### config.mk
export PLATFORM = asap7
export DESIGN_NAME = bram_arbiter
export DESIGN_NICKNAME = d
export VERILOG_FILES = /design/src/rtl/bram_arbiter.sv
export SDC_FILE = /design/constraint.sdc
export NUM_CORES = 1
export LEC_CHECK = 0
export ABC_AREA = 1
export BUFFER_PORTS_ARGS = -buffer_cell BUFx2_ASAP7_75t_R
export CORE_UTILIZATION = 42
export CORNER = BC
export DETAILED_ROUTE_END_ITERATION = 8
export GPL_ROUTABILITY_DRIVEN = 0
export MAX_ROUTING_LAYER = M5
export PLACE_DENSITY = 0.69
export SLEW_MARGIN = 20
export SYNTH_ARGS = -nofsm -noshare
export SYNTH_HDL_FRONTEND = slang
export SYNTH_SLANG_ARGS = --single-unit
export TNS_END_PERCENT = 50
### constraint.sdc
# times in ps, capacitances in fF
create_clock -name sys_clk -period 370 [get_ports sys_clk]
set_clock_uncertainty 5 [all_clocks]
set_input_delay 74 -clock sys_clk [delete_from_list [all_inputs] [get_ports sys_clk]]
set_output_delay 74 -clock sys_clk [all_outputs]
set_load 5 [all_outputs]
### src/rtl/bram_arbiter.sv
// bram_arbiter: round-robin two-port arbiter in front of one 32-bit read-before-write BRAM
module bram_arbiter #(
  parameter int ADR_WIDTH = 11
) (
  input  logic        sys_clk,
  input  logic        sys_rst,
  input  logic        p0_req,
  input  logic        p0_we,
  input  logic [15:0] p0_adr,
  input  logic [31:0] p0_wdat,
  output logic        p0_ack,
  output logic        p0_err,
  output logic [31:0] p0_rdat,
  input  logic        p1_req,
  input  logic        p1_we,
  input  logic [15:0] p1_adr,
  input  logic [31:0] p1_wdat,
  output logic        p1_ack,
  output logic        p1_err,
  output logic [31:0] p1_rdat,
  output logic [15:0] mem_a,
  output logic [31:0] mem_do,
  output logic        mem_we,
  input  logic [31:0] mem_di
);
  typedef enum logic [1:0] {IDLE, ISSUE, CAPTURE, ACK} state_t;
  state_t      r_state, w_next;
  logic        r_id, r_last, r_oor;
  logic [31:0] r_cap;
  logic        w_any, w_win, w_oor;
  logic [15:0] w_adr;
  always_comb begin
    w_any  = p0_req | p1_req;
    w_win  = (p0_req & p1_req) ? ~r_last : p1_req;
    w_adr  = w_win ? p1_adr : p0_adr;
    w_oor  = (w_adr >> ADR_WIDTH) != 16'd0;
    w_next = r_state == IDLE    ? (w_any ? ISSUE : IDLE) :
             r_state == ISSUE   ? CAPTURE :
             r_state == CAPTURE ? ACK : IDLE;
  end
  // read data is captured a cycle early and published together with ack so rdat only changes on ack
  always_ff @(posedge sys_clk) begin
    if (sys_rst) begin
      r_state <= IDLE;
      r_id    <= 1'b0;
      r_last  <= 1'b1;
      r_oor   <= 1'b0;
      r_cap   <= 32'd0;
      mem_a   <= 16'd0;
      mem_do  <= 32'd0;
      mem_we  <= 1'b0;
      p0_ack  <= 1'b0;
      p0_err  <= 1'b0;
      p0_rdat <= 32'd0;
      p1_ack  <= 1'b0;
      p1_err  <= 1'b0;
      p1_rdat <= 32'd0;
    end else begin
      r_state <= w_next;
      mem_we  <= 1'b0;
      p0_ack  <= 1'b0;
      p0_err  <= 1'b0;
      p1_ack  <= 1'b0;
      p1_err  <= 1'b0;
      if (r_state == IDLE && w_any) begin
        r_id   <= w_win;
        r_last <= w_win;
        r_oor  <= w_oor;
        mem_a  <= w_adr;
        mem_do <= w_win ? p1_wdat : p0_wdat;
        mem_we <= (w_win ? p1_we : p0_we) & ~w_oor;
      end
      if (r_state == CAPTURE) r_cap <= r_oor ? 32'd0 : mem_di;
      if (r_state == ACK && r_id) begin
        p1_ack  <= 1'b1;
        p1_err  <= r_oor;
        p1_rdat <= r_cap;
      end
      if (r_state == ACK && !r_id) begin
        p0_ack  <= 1'b1;
        p0_err  <= r_oor;
        p0_rdat <= r_cap;
      end
    end
  end
endmodule
# ---- Word-level counts from Yosys, hierarchy flattened
# Cells that the tools add are included.
dict set report op_classes {
  n_addsub 0
  multipliers 0
  div 0
  n_lt_le_gt_ge 0
  eq_ne 3
  shift 0
  mux 11
  bitwise_logic 8
  n_reduce_logical 9
}
# operator n
set ops {}
lappend ops {{2-to-1 mux 32 bit} 2}
lappend ops {{2-to-1 mux 16 bit} 1}
lappend ops {{nonzero test 16 bit} 1}
lappend ops {{2-to-1 mux 2 bit} 3}
lappend ops {{OR reduction 2 bit} 3}
lappend ops {{2-to-1 mux 1 bit} 5}
lappend ops {{inverter 1 bit} 5}
lappend ops {{equality test 2 bit (second input constant)} 2}
lappend ops {{logical AND 1 bit} 3}
lappend ops {{AND 1 bit} 2}
lappend ops {{equality test 2 x 1 -> 1 bit (second input constant)} 1}
lappend ops {{zero test 2 bit} 1}
lappend ops {{zero test 1 bit} 1}
lappend ops {{bitwise OR 1 bit} 1}
dict set report word_totals {
  ff_bits 154
  latch_bits 0
  ramBits 0
  romBits 0
  out_inout_bits 117
  word_cells 45
  memories 0
}

# ---- Logic depth before layout (Yosys ltp)
# Gate-level depths: netlist of run 1.
dict set report logic_depth {
  ltp_word 6
  ltp_mapped 8
  ltp_nobuf 8
}

# ---- Least setup slack after synthesis of run 1
# OpenSTA, ideal clock, no wires.
dict set report synth_path {
  kind {in2reg}
  startpoint {input p1_req}
  endpoint {register mem_a[10]}
  setup_ps 15.0
  t_arrival_ps 176.3
  t_required_ps 350.0
  path_slack_ps 173.7
  path_stages 6
  path_cell_list {INVx1 AOI21x1 BUFx4f BUFx2 AND2x2 OA21x2}
}
dict set report synth_between {
  elab_chain_len 3
  elab_cells_between_ends 5
  classes_between {mux (2); bitwise (2); reduce/logical (1)}
}
# item line_no
set synth_rtl {}
lappend synth_rtl {{from (decl)} 14} ;# input logic p1_req,
lappend synth_rtl {{AND 1 bit} 34} ;# w_win = (p0_req & p1_req) ? ~r_last : p1_req;
lappend synth_rtl {{2-to-1 mux 1 bit} 34}
lappend synth_rtl {{2-to-1 mux 16 bit} 35} ;# w_adr = w_win ? p1_adr : p0_adr;
lappend synth_rtl {{to (signal assigned)} 69} ;# mem_a <= w_adr;
lappend synth_rtl {{to (decl)} 21} ;# output logic [15:0] mem_a,
# Several ways; a longest one is shown, not always the timed one.
# A chain may end at the register's enable or synchronous reset.

# ---- Final worst setup path of run 1
dict set report layout_path {
  startpoint {register r_state[0]}
  endpoint {register r_cap[3]}
}
dict set report layout_between {
  elab_chain_len 1
}
# item line_no
set layout_rtl {}
lappend layout_rtl {{from (decl)} 27} ;# state_t r_state, w_next;
lappend layout_rtl {{from (signal assigned)} 59} ;# r_state <= w_next;
lappend layout_rtl {{equality test 2 bit} 73} ;# if (r_state == CAPTURE) r_cap <= r_oor ? 32'd0 : mem_di;
lappend layout_rtl {{to (signal assigned)} 73}
lappend layout_rtl {{to (decl)} 29} ;# logic [31:0] r_cap;
# Every way passes these cells.

==> results by group, run 1 <==
Run status
  – Status: complete, no violations

CTS
  – Worst skew pair latency: 66 ps
  – TritonCTS clock tree: done
  – # Post-CTS Setup Buffers: 0
  – Resized cells post-CTS: 0
  – Cts hold-fix bufs: 0
  – Clock Path Buffers: 2
  – TritonCTS sink count: 154
  – Inserted Clock Buffers: 17
  – H-tree levels: 4
  – Clock slew at reported path FFs: 13 ps
  – CTS root buf: BUFx4

Routing
  – Via count: 7154
  – Via/cell ratio: 6.25
  – Antenna Nets Post-Route: 0
  – DR WL/cell: 1.93 um
  – 1st-iter DRT viols: 163
  – DR WL M4: 328 um
  – TritonRoute pass-1 iters: 4
  – M2 WL: 871 um
  – DRC: 0
  – M3 wire length: 930 um
  – Routed Wire Length: 2.21 mm

Setup path
  – R2r setup slk: 114 ps
  – CP max-delay cell: INVx1
  – Most used cell along the critical path: INVx1
  – Critical Path RT: 419 ps
  – CP Cell Sequence: INVx1, OR2x2, INVx1, OA211x2
  – CP Capture Point: r_cap[3]$_SDFFE_PP0P_
  – CP Capture Type: flip-flop
  – Worst flop-to-flop path endpoint: r_cap[3]$_SDFFE_PP0P_
  – Worst path arrival time: 305 ps
  – Setup crit start: r_state[0]$_SDFF_PP0_
  – R2R depth: 4
  – CP max stage delay: 94 ps
  – Startpoint types: flip-flop
  – Critical Path Fanout Max: 33
  – WS Path Type: reg2reg
  – Reg2reg start: r_state[0]$_SDFF_PP0_

STA
  – Unrepaired setup endpoints after global routing: no
  – Fraction of the cycle the final worst path needs: 69.3%
  – Final hold violation count: 0
  – Min setup slack post-route: 114 ps
  – Fin Setup TNS: 0 ps
  – Final min period: 256 ps
  – Worst-Margin Slew: 187 ps
  – Fin. max-slew vios: 0
  – Slew headroom: 41.6%
  – Fmax: 3.90 GHz
  – Setup violators final: 0

Die
  – Site Rows: 56
  – IO Count: 251
  – Starting Density: 42.7%
  – Die Area: 299 um2
  – Die Y-Extent: 17.3 um
  – Chip width: 17.3 um
  – CORE AREA: 230 um2

Synthesis
  – Area share of the largest cell type after synthesis: 45.7%
  – Top post-synthesis cells by area: DFFHQNx1 46%, OA21x2 23%, AO21x1 7.3%
  – Synthesized Nets: 934
  – Ys Warns: 1
  – Mapped Area: 98.3 um2
  – Avg Cell Area, Syn: 0.123 um2
  – Distinct cells, synth: 20
  – Synth area leader: DFFHQNx1
  – Seq/Total Area, Yosys: 45.7%
  – Cells after synthesis: 800
  – #FFs+latches synth: 154

GRT
  – Largest net degree at the start of global routing: 55
  – First-pass GRT wire length: 3.41 mm
  – Total grt overflow: 0
  – Number of global-route vias before repair: 6869
  – Total track usage: 11.6%

Placed design
  – DP Cell Count: 1113
  – Number of port buffers: 250
  – DPL Wire Length: 1.56 mm
  – Pre-CTS WS: 112 ps

Cells and area
  – Final non-filler cell total: 1145
  – Share of layout cells above drive strength 1: 57.9%
  – P&R area growth vs syn: 25.0%
  – # diodes: 0
  – Final core utilization: 53.4%
  – Nets: 1154

Power and ir drop
  – Power Total: 1.84 mW
  – Peak supply drop: 4.03 mV
  – Pleak: 78.0 nW
  – Pwr/cell area: 15000 mW/mm2

Hold path
  – HP Class: in2reg

Run
  – Max cap viols: 0
[cells by family after synthesis]
logic type | share of synthesized area (%)
AOI/OAI and AO/OA | 35.1
buffers and inverters | 12.1
DFF | 45.7
and+or+nand+nor | 7.11
[cell usage after synthesis]
library cell,number
AND2x2,46
AND3x1,1
AO21x1,82
AOI21x1,2
BUFx2,49
BUFx3,4
BUFx4f,2
BUFx6f,3
DFFHQNx1,154
INVx1,162
INVx2,2
INVx3,1
NAND2x1,16
NOR2x1,14
NOR3x1,1
OA211x2,32
OA21x2,224
OAI21x1,3
OAI22x1,1
OR2x2,1
[per-layer routing]
metal / GRT usage (%) / vias to the layer above / part of all wire (%)
M1: - / 3007 / -
M2: 19.5 / 3588 / 39
M3: 15.7 / 453 / 42
M4: 6.39 / 106 / 15
M5: 2.60 / 0 / 3.5
M6: - / 0 / 0
M7: - / - / 0
[layout by cell type (no fill, tap or decap), drive strengths merged]
cell,netlist,layout
BUF,58,278
OA21,224,224
INV,165,172
DFFHQN,154,154
AO21,82,82
AND2,46,46
OA211,32,32
NAND2,16,16
NOR2,14,14
CKINVDC,0,6
OAI21,3,3
AOI21,2,2
OR2,1,1
NOR3,1,1
OAI22,1,1
AND3,1,1
[area by class of cell]
cell class / instances / area (um2)
repair buffers: 259 / 19.2
well taps: 112 / 3.27
flip-flops and latches: 154 / 44.9
multi-input cells: 423 / 41.5
clock inverters: 13 / 2.76
inverters: 165 / 7.29
clock buffers: 19 / 3.92
fillers: 1205 / 107
[power breakdown]
| group | leakage (nW) | switching [mW] | total (mW) | internal (mW) |
|---|---|---|---|---|
| Sequential | 25.1 | 0.0237 | 0.750 | 0.726 |
| Combinational | 48.0 | 0.239 | 0.459 | 0.220 |
| Clock | 4.97 | 0.300 | 0.630 | 0.330 |
| Total | 78.0 | 0.562 | 1.84 | 1.28 |
[worst min-delay path by stage]
stage	from	cells past startpoint	slack (ps)	endpoint
2_1_floorplan	mem_a[11]$_SDFFE_PP0P_	2	41	mem_a[11]$_SDFFE_PP0P_
3_3_place_gp	p0_rdat[25]$_SDFFE_PP0P_	2	41	p0_rdat[25]$_SDFFE_PP0P_
3_5_place_dp	p1_rdat[3]$_SDFFE_PP0P_	2	41	p1_rdat[3]$_SDFFE_PP0P_
4_1_cts	p0_we	3	24	mem_we$_SDFF_PP0_
5_1_grt	p1_wdat[1]	3	23	mem_do[1]$_SDFFE_PP0P_
6_report	sys_rst	2	26	p1_ack$_SDFF_PP0_
[per-stage QoR]
step                instance area, um2  hold WS (ps)
floorplan                         98.3          41.3
global placement                   116          41.1
detailed placement                 116          41.0
CTS                                123          24.1
global route                       123          23.4
finish                             123          25.6
[registers in the layout, summed over array words and instances (netlist names), 2 cells and up]
name and cells:
p1_rdat 32, r_state 2, p0_rdat 32, r_cap 32
mem_do 32, mem_a 16
[critical path, delay by kind of cell (launching register included)]
family                 cells  cell delay, ps
AO/OA/AOI/OAI              1              38
buffers and inverters      2             102
flip-flops                 1              45
AND/OR/NAND/NOR            1              45
Note: power is estimated with default switching activity, not from simulation.
==> inputs of run 2 (changes only) <==
- PLACE_DENSITY: 0.69 -> 0.71
- clock period: 370 -> 225 ps (I/O delays scaled with it)
==> run 2 against run 1 <==
  * Worst setup slack got worse by 70 ps
  * Clock power grew 67%
  * Hold slack worse by 22 ps
  * Critical path depth decreased by 2
  * Critical endpoint is now p1_rdat[16]
  * Utilization up 0.70 points
==> results by group, run 2 (same netlist as run 1, synthesis figures left out) <==
Run status
  – Status: complete, no violations

Setup path
  – CP max-delay cell: DFFHQNx1
  – CP Capture Type: output port
  – Startpoint types: flip-flop
  – CP Cell Sequence: INVx1, BUFx2
  – Worst path arrival time: 131 ps (-174 ps)
  – Critical Path RT: 175 ps (-244 ps)
  – CP max stage delay: 37 ps (-57 ps)
  – Critical Path Fanout Max: 2 (-94%)
  – WS Path Type: reg2out
  – Worst flop-to-flop path endpoint: mem_do[22]$_SDFFE_PP0P_
  – Setup crit start: p1_rdat[16]$_SDFFE_PP0P_
  – R2r setup slk: 45 ps (-69 ps)
  – R2R depth: 6 (+2)
  – Reg2reg start: r_state[1]$_SDFF_PP0_
  – CP Capture Point: p1_rdat[16]

CTS
  – CTS root buf: BUFx4
  – Cts hold-fix bufs: 2 (+2)
  – TritonCTS clock tree: done
  – Clock slew at reported path FFs: 17 ps (+4 ps)
  – Inserted Clock Buffers: 17 (unchanged)
  – Clock Path Buffers: 2 (unchanged)
  – # Post-CTS Setup Buffers: 0 (unchanged)
  – Resized cells post-CTS: 0 (unchanged)
  – H-tree levels: 4 (unchanged)
  – TritonCTS sink count: 154 (unchanged)
  – Worst skew pair latency: 61 ps (-4 ps)

STA
  – Setup violators final: 0 (unchanged)
  – Slew headroom: 75.3% (+34 points)
  – Fin Setup TNS: 0 ps (unchanged)
  – Unrepaired setup endpoints after global routing: no
  – Fraction of the cycle the final worst path needs: 80.4%
  – Fmax: 5.52 GHz
  – Fin. max-slew vios: 0 (unchanged)
  – Final min period: 181 ps
  – Final hold violation count: 0 (unchanged)
  – Final hold slack: 3.29 ps (-22.3 ps)
  – Worst-Margin Slew: 79.1 ps (-108 ps)

Power and ir drop
  – Sw Share: 30.4% (-0.21 points)
  – Part of the power in combinational logic: 25.4% (+0.4 points)
  – Pwr/cell area: 24500 mW/mm2 (+64%)
  – Peak supply drop: 7.13 mV (+77%)
  – Sequential power share: 40.2% (-0.6 points)
  – Clock power share: 34.4% (about the same)
  – Internal power: 2.12 mW (+66%)
  – P_sw: 926 uW (+65%)
  – Pleak: 80.2 nW (+2.7%)

Routing
  – 1st-iter DRT viols: 150 (-8.0%)
  – Via/cell ratio: 6.32 (+1.1%)
  – DRC: 0 (unchanged)
  – DR WL/cell: 1.92 um (-0.61%)
  – Routed Wire Length: 2.23 mm (+0.95%)
  – TritonRoute pass-1 iters: 3 (-1)
  – Via count: 7347 (+2.7%)
  – Antenna Nets Post-Route: 0 (unchanged)

Placed design
  – DP Cell Count: 1128 (+1.3%)
  – Number of port buffers: 250 (unchanged)
  – DPL Wire Length: 1.63 mm (+4.6%)

Cells and area
  – Nets: 1172 (+1.6%)
  – # diodes: 0 (unchanged)
  – Final non-filler cell total: 1163 (+1.6%)
  – Leading cell type in the layout, fill and taps excluded: BUFx2
  – Filler cells: 1274 (+5.7%)
  – Commonest non-fill, non-tap cells in the layout: 253 x BUFx2, 224 x OA21x2, 161 x INVx1, 154 x DFFHQNx1, 82 x AO21x1
  – Share of layout cells above drive strength 1: 58.6% (+0.72 points)
  – P&R area growth vs syn: 26.7%

GRT
  – Total track usage: 11.8% (+0.24 points)
  – Total grt overflow: 0 (unchanged)
  – Largest net degree at the start of global routing: 52 (-5.5%)
  – Number of global-route vias before repair: 7184 (+4.6%)
  – First-pass GRT wire length: 3.52 mm (+3.1%)

Die
  – Chip width: 17.3 um (unchanged)
  – Die Area: 299 um2 (unchanged)
  – IO Count: 251 (unchanged)
  – Die Y-Extent: 17.3 um (unchanged)
  – Starting Density: 42.7% (unchanged)
  – Site Rows: 56 (unchanged)
  – CORE AREA: 230 um2 (unchanged)

Hold path
  – HP Class: in2reg

Run
  – Max cap viols: 0 (unchanged)
[run 2: metal layers]
metal	wire (um)	part of all wire, %	vias to the layer above	global-route usage [%]
M6	0	0	0	-
M3	927	42	494	16.0
M4	312	14	103	5.83
M1	-	-	3043	-
M5	83	3.7	0	2.76
M2	905	41	3707	20.5
M7	0	0	-	-
[run 2: worst max-delay path, delay by kind of cell, from the launching register on]
family | cells | cell delay (ps)
flops | 1 | 37
buf+inv | 2 | 29
[run 2: cell type report]
type / count / area [um2] / share of cell area (%)
Clock inverter: 13 / 2.32 / 1.86
Clock buffer: 19 / 4.04 / 3.24
Timing Repair Buffer: 277 / 21.2 / 17.0
Inverter: 165 / 7.29 / 5.86
Sequential cell: 154 / 44.9 / 36.1
Multi-Input combinational cell: 423 / 41.5 / 33.3
Tap cell: 112 / 3.27 / 2.62
[run 2: per-stage QoR]
step                worst slack [ps]  instance area [um2]  util, %  total power, mW
global placement                26.4                  118     51.2             2.03
global route                    38.2                  124     54.1             3.13
detailed placement              25.1                  118     51.2             2.04
floorplan                       57.7                 98.3        -             1.87
CTS                             42.6                  124     54.0             3.07
finish                          44.0                  124     54.1             3.05
[run 2: power by group through the flow]
stage	sequential [mW]	combinational, mW	clock [mW]
CTS	1.23	0.778	1.06
global placement	1.26	0.774	0
detailed placement	1.26	0.774	0
floorplan	1.26	0.610	0
global route	1.23	0.808	1.09
finish	1.23	0.774	1.05
[run 2: worst min-delay path by stage]
stage / startpoint / end / slack (ps) / cells past startpoint
global route: p1_wdat[10] / mem_do[10]$_SDFFE_PP0P_ / 0.05 / 3
finish: p1_wdat[5] / mem_do[5]$_SDFFE_PP0P_ / 3 / 3
global placement: p0_rdat[28]$_SDFFE_PP0P_ / p0_rdat[28]$_SDFFE_PP0P_ / 41 / 2
floorplan: sys_rst / p0_ack$_SDFF_PP0_ / 38 / 1
detailed placement: p0_rdat[14]$_SDFFE_PP0P_ / p0_rdat[14]$_SDFFE_PP0P_ / 41 / 2
CTS: p1_wdat[9] / mem_do[9]$_SDFFE_PP0P_ / 1 / 3
==> inputs of run 3 (changes only) <==
- clock period: 225 -> 160 ps (I/O delays scaled with it)
==> run 3 against run 2 <==
  * The run now ends with negative setup slack unresolved
  * Sequential power grew 40%
  * Routed wire length is 21% higher
  * Global-route usage up 1.3 points
  * Sequential share of layout area decreased by 5.9 points
  * Design area grew 19%
  * Non-clock buffer count grew 247
  * Critical path depth did not move
  * First-iteration DRC count decreased by 31%
  * Clock power grew 53%
  * Hold slack worse by 1.6 ps
  * Critical path type unchanged
==> results by group, run 3 (same netlist as run 1, synthesis figures left out) <==
Die
  – Die Y-Extent: 17.3 um (unchanged)
  – Die Area: 299 um2 (unchanged)
  – Site Rows: 56 (unchanged)
  – Chip width: 17.3 um (unchanged)
  – CORE AREA: 230 um2 (unchanged)
  – Starting Density: 42.7% (unchanged)
  – IO Count: 251 (unchanged)

Setup path
  – CP Capture Type: output port
  – WS Path Type: reg2out
  – R2r setup slk: -12 ps (-56 ps)
  – R2R depth: 7 (+1)
  – Critical Path Fanout Max: 2 (unchanged)
  – Worst path arrival time: 136 ps (+5 ps)
  – Critical Path RT: 123 ps (-52 ps)
  – Startpoint types: flip-flop
  – Reg2reg start: r_state[0]$_SDFF_PP0_
  – Worst flop-to-flop path endpoint: mem_do[10]$_SDFFE_PP0P_

Cells and area
  – Final core utilization: 64.6% (+11 points)
  – # diodes: 0 (unchanged)
  – Multi-input logic area: 41.8 um2 (+0.74%)
  – Filler cells: 1074 (-16%)
  – Nets: 1420 (+21%)
  – Leading cell type in the layout, fill and taps excluded: BUFx2
  – Sequential cell area: 44.9 um2 (unchanged)
  – Share of layout cells above drive strength 1: 67.1% (+8.4 points)
  – Commonest non-fill, non-tap cells in the layout: 315 x BUFx2, 224 x OA21x2, 167 x BUFx3, 157 x INVx1, 154 x DFFHQNx1
  – Final non-filler cell total: 1411 (+21%)
  – P&R area growth vs syn: 51.4%

GRT
  – First-pass GRT wire length: 3.93 mm (+12%)
  – Number of global-route vias before repair: 8173 (+14%)
  – Total track usage: 13.1% (+1.3 points)
  – Total grt overflow: 0 (unchanged)
  – Largest net degree at the start of global routing: 46 (-12%)

CTS
  – Clock slew at reported path FFs: 15 ps (-2 ps)
  – Worst skew pair latency: 65 ps (+3 ps)
  – TritonCTS sink count: 154 (unchanged)
  – Inserted Clock Buffers: 17 (unchanged)
  – Clock Path Buffers: 2 (unchanged)
  – CTS root buf: BUFx4
  – TritonCTS clock tree: done
  – H-tree levels: 4 (unchanged)

STA
  – Unrepaired setup endpoints after global routing: yes
  – Final hold slack: 1.70 ps (-1.59 ps)
  – Fraction of the cycle the final worst path needs: 108%
  – Fin. max-slew vios: 0 (unchanged)
  – Worst-Margin Slew: 81.2 ps (+2.12 ps)
  – Final hold violation count: 0 (unchanged)
  – Min setup slack post-route: -12.7 ps (-56.7 ps)
  – Slew headroom: 74.6% (-0.66 points)
  – Fmax: 5.79 GHz
  – Final min period: 173 ps
  – Setup violators final: 230 (+230)

Hold path
  – Min-delay src: p0_adr[15]
  – WHS Path Cells: 6 (+3)
  – Hold Path Sink: mem_we$_SDFF_PP0_
  – HP Class: in2reg

Routing
  – TritonRoute pass-1 iters: 4 (+1)
  – Via count: 8892 (+21%)
  – Routed Wire Length: 2.70 mm (+21%)
  – 1st-iter DRT viols: 103 (-31%)
  – DRC: 0 (unchanged)
  – Via/cell ratio: 6.30 (-0.24%)
  – DR WL/cell: 1.91 um (-0.23%)
  – M2 WL: 1.00 mm (+11%)
  – DR WL M4: 340 um (+9.0%)
  – Antenna Nets Post-Route: 0 (unchanged)
  – M3 wire length: 1.25 mm (+35%)

Power and ir drop
  – Pwr/cell area: 32100 mW/mm2 (+31%)
  – Pleak: 102 nW (+28%)
  – Peak supply drop: 9.75 mV (+37%)
  – Power Total: 4.77 mW (+56%)

Placed design
  – Number of port buffers: 250 (unchanged)
  – DPL Wire Length: 1.72 mm (+5.5%)
  – DP Cell Count: 1159 (+2.7%)

Run
  – Max cap viols: 0 (unchanged)

Run status
  – Violated checks: negative setup slack
  – Status: finished with violations
[run 3: final cells by class]
cell class / instances / share of cell area [%]
clock buffers: 23 / 3.40
clock inverters: 9 / 1.15
inverters: 165 / 4.99
multi-input cells: 423 / 28.1
flip-flops and latches: 154 / 30.2
well taps: 112 / 2.20
repair buffers: 524 / 29.9
repair inverters: 1 / 0.0686
[run 3: power by group]
group,switching (mW),internal (mW)
clock,0.663,0.951
combinational,0.661,0.769
sequential,0.0447,1.68
[run 3: worst max-delay path by stage]
stage / from / endpoint / slack, ps / depth (start not counted)
after floorplan: r_state[1]$_SDFF_PP0_ / r_oor$_SDFFE_PP0P_ / -3 / 8
after detailed placement: p0_req / mem_do[11]$_SDFFE_PP0P_ / -13 / 6
after CTS: mem_do[0]$_SDFFE_PP0P_ / mem_do[0] / -8 / 2
after global placement: p1_req / mem_a[1]$_SDFFE_PP0P_ / -12 / 7
after global routing: r_state[0]$_SDFF_PP0_ / mem_do[16]$_SDFFE_PP0P_ / -16 / 7
final: mem_do[22]$_SDFFE_PP0P_ / mem_do[22] / -13 / 2
[run 3: layer usage]
layer  GRT usage (%)  up-vias  share of wire [%]
M7                 -        -                  0
M6                 -        0                  0
M5              2.61        0                3.7
M4              5.55      117                 13
M3              19.3      626                 46
M2              22.0     4610                 37
M1                 -     3539                  -
[run 3: worst max-delay path, cell delays in order (launching register included)]
cell and delay (ps):
DFFHQNx1 39, INVx1 12, BUFx3 18
[run 3: stage by stage]
stage | TNS, ps | setup slack (ps) | instance area [um2]
finish | -1292 | -12.7 | 149
global route | -2381 | -15.5 | 149
CTS | -828 | -7.52 | 143
detailed placement | -933 | -13.5 | 121
global placement | -747 | -11.6 | 121
floorplan | -270 | -2.91 | 98.6
[run 3: timing repair]
item / CTS / global route
endpoints found under the setup margin: 222 / 236
pin swaps: 58 / 26
cloned: 4 / 5
hold buffers: 127 / 53
gates resized for setup: 144 / 27
setup buffers: 21 / 11
hold endpoints to repair: 78 / 36
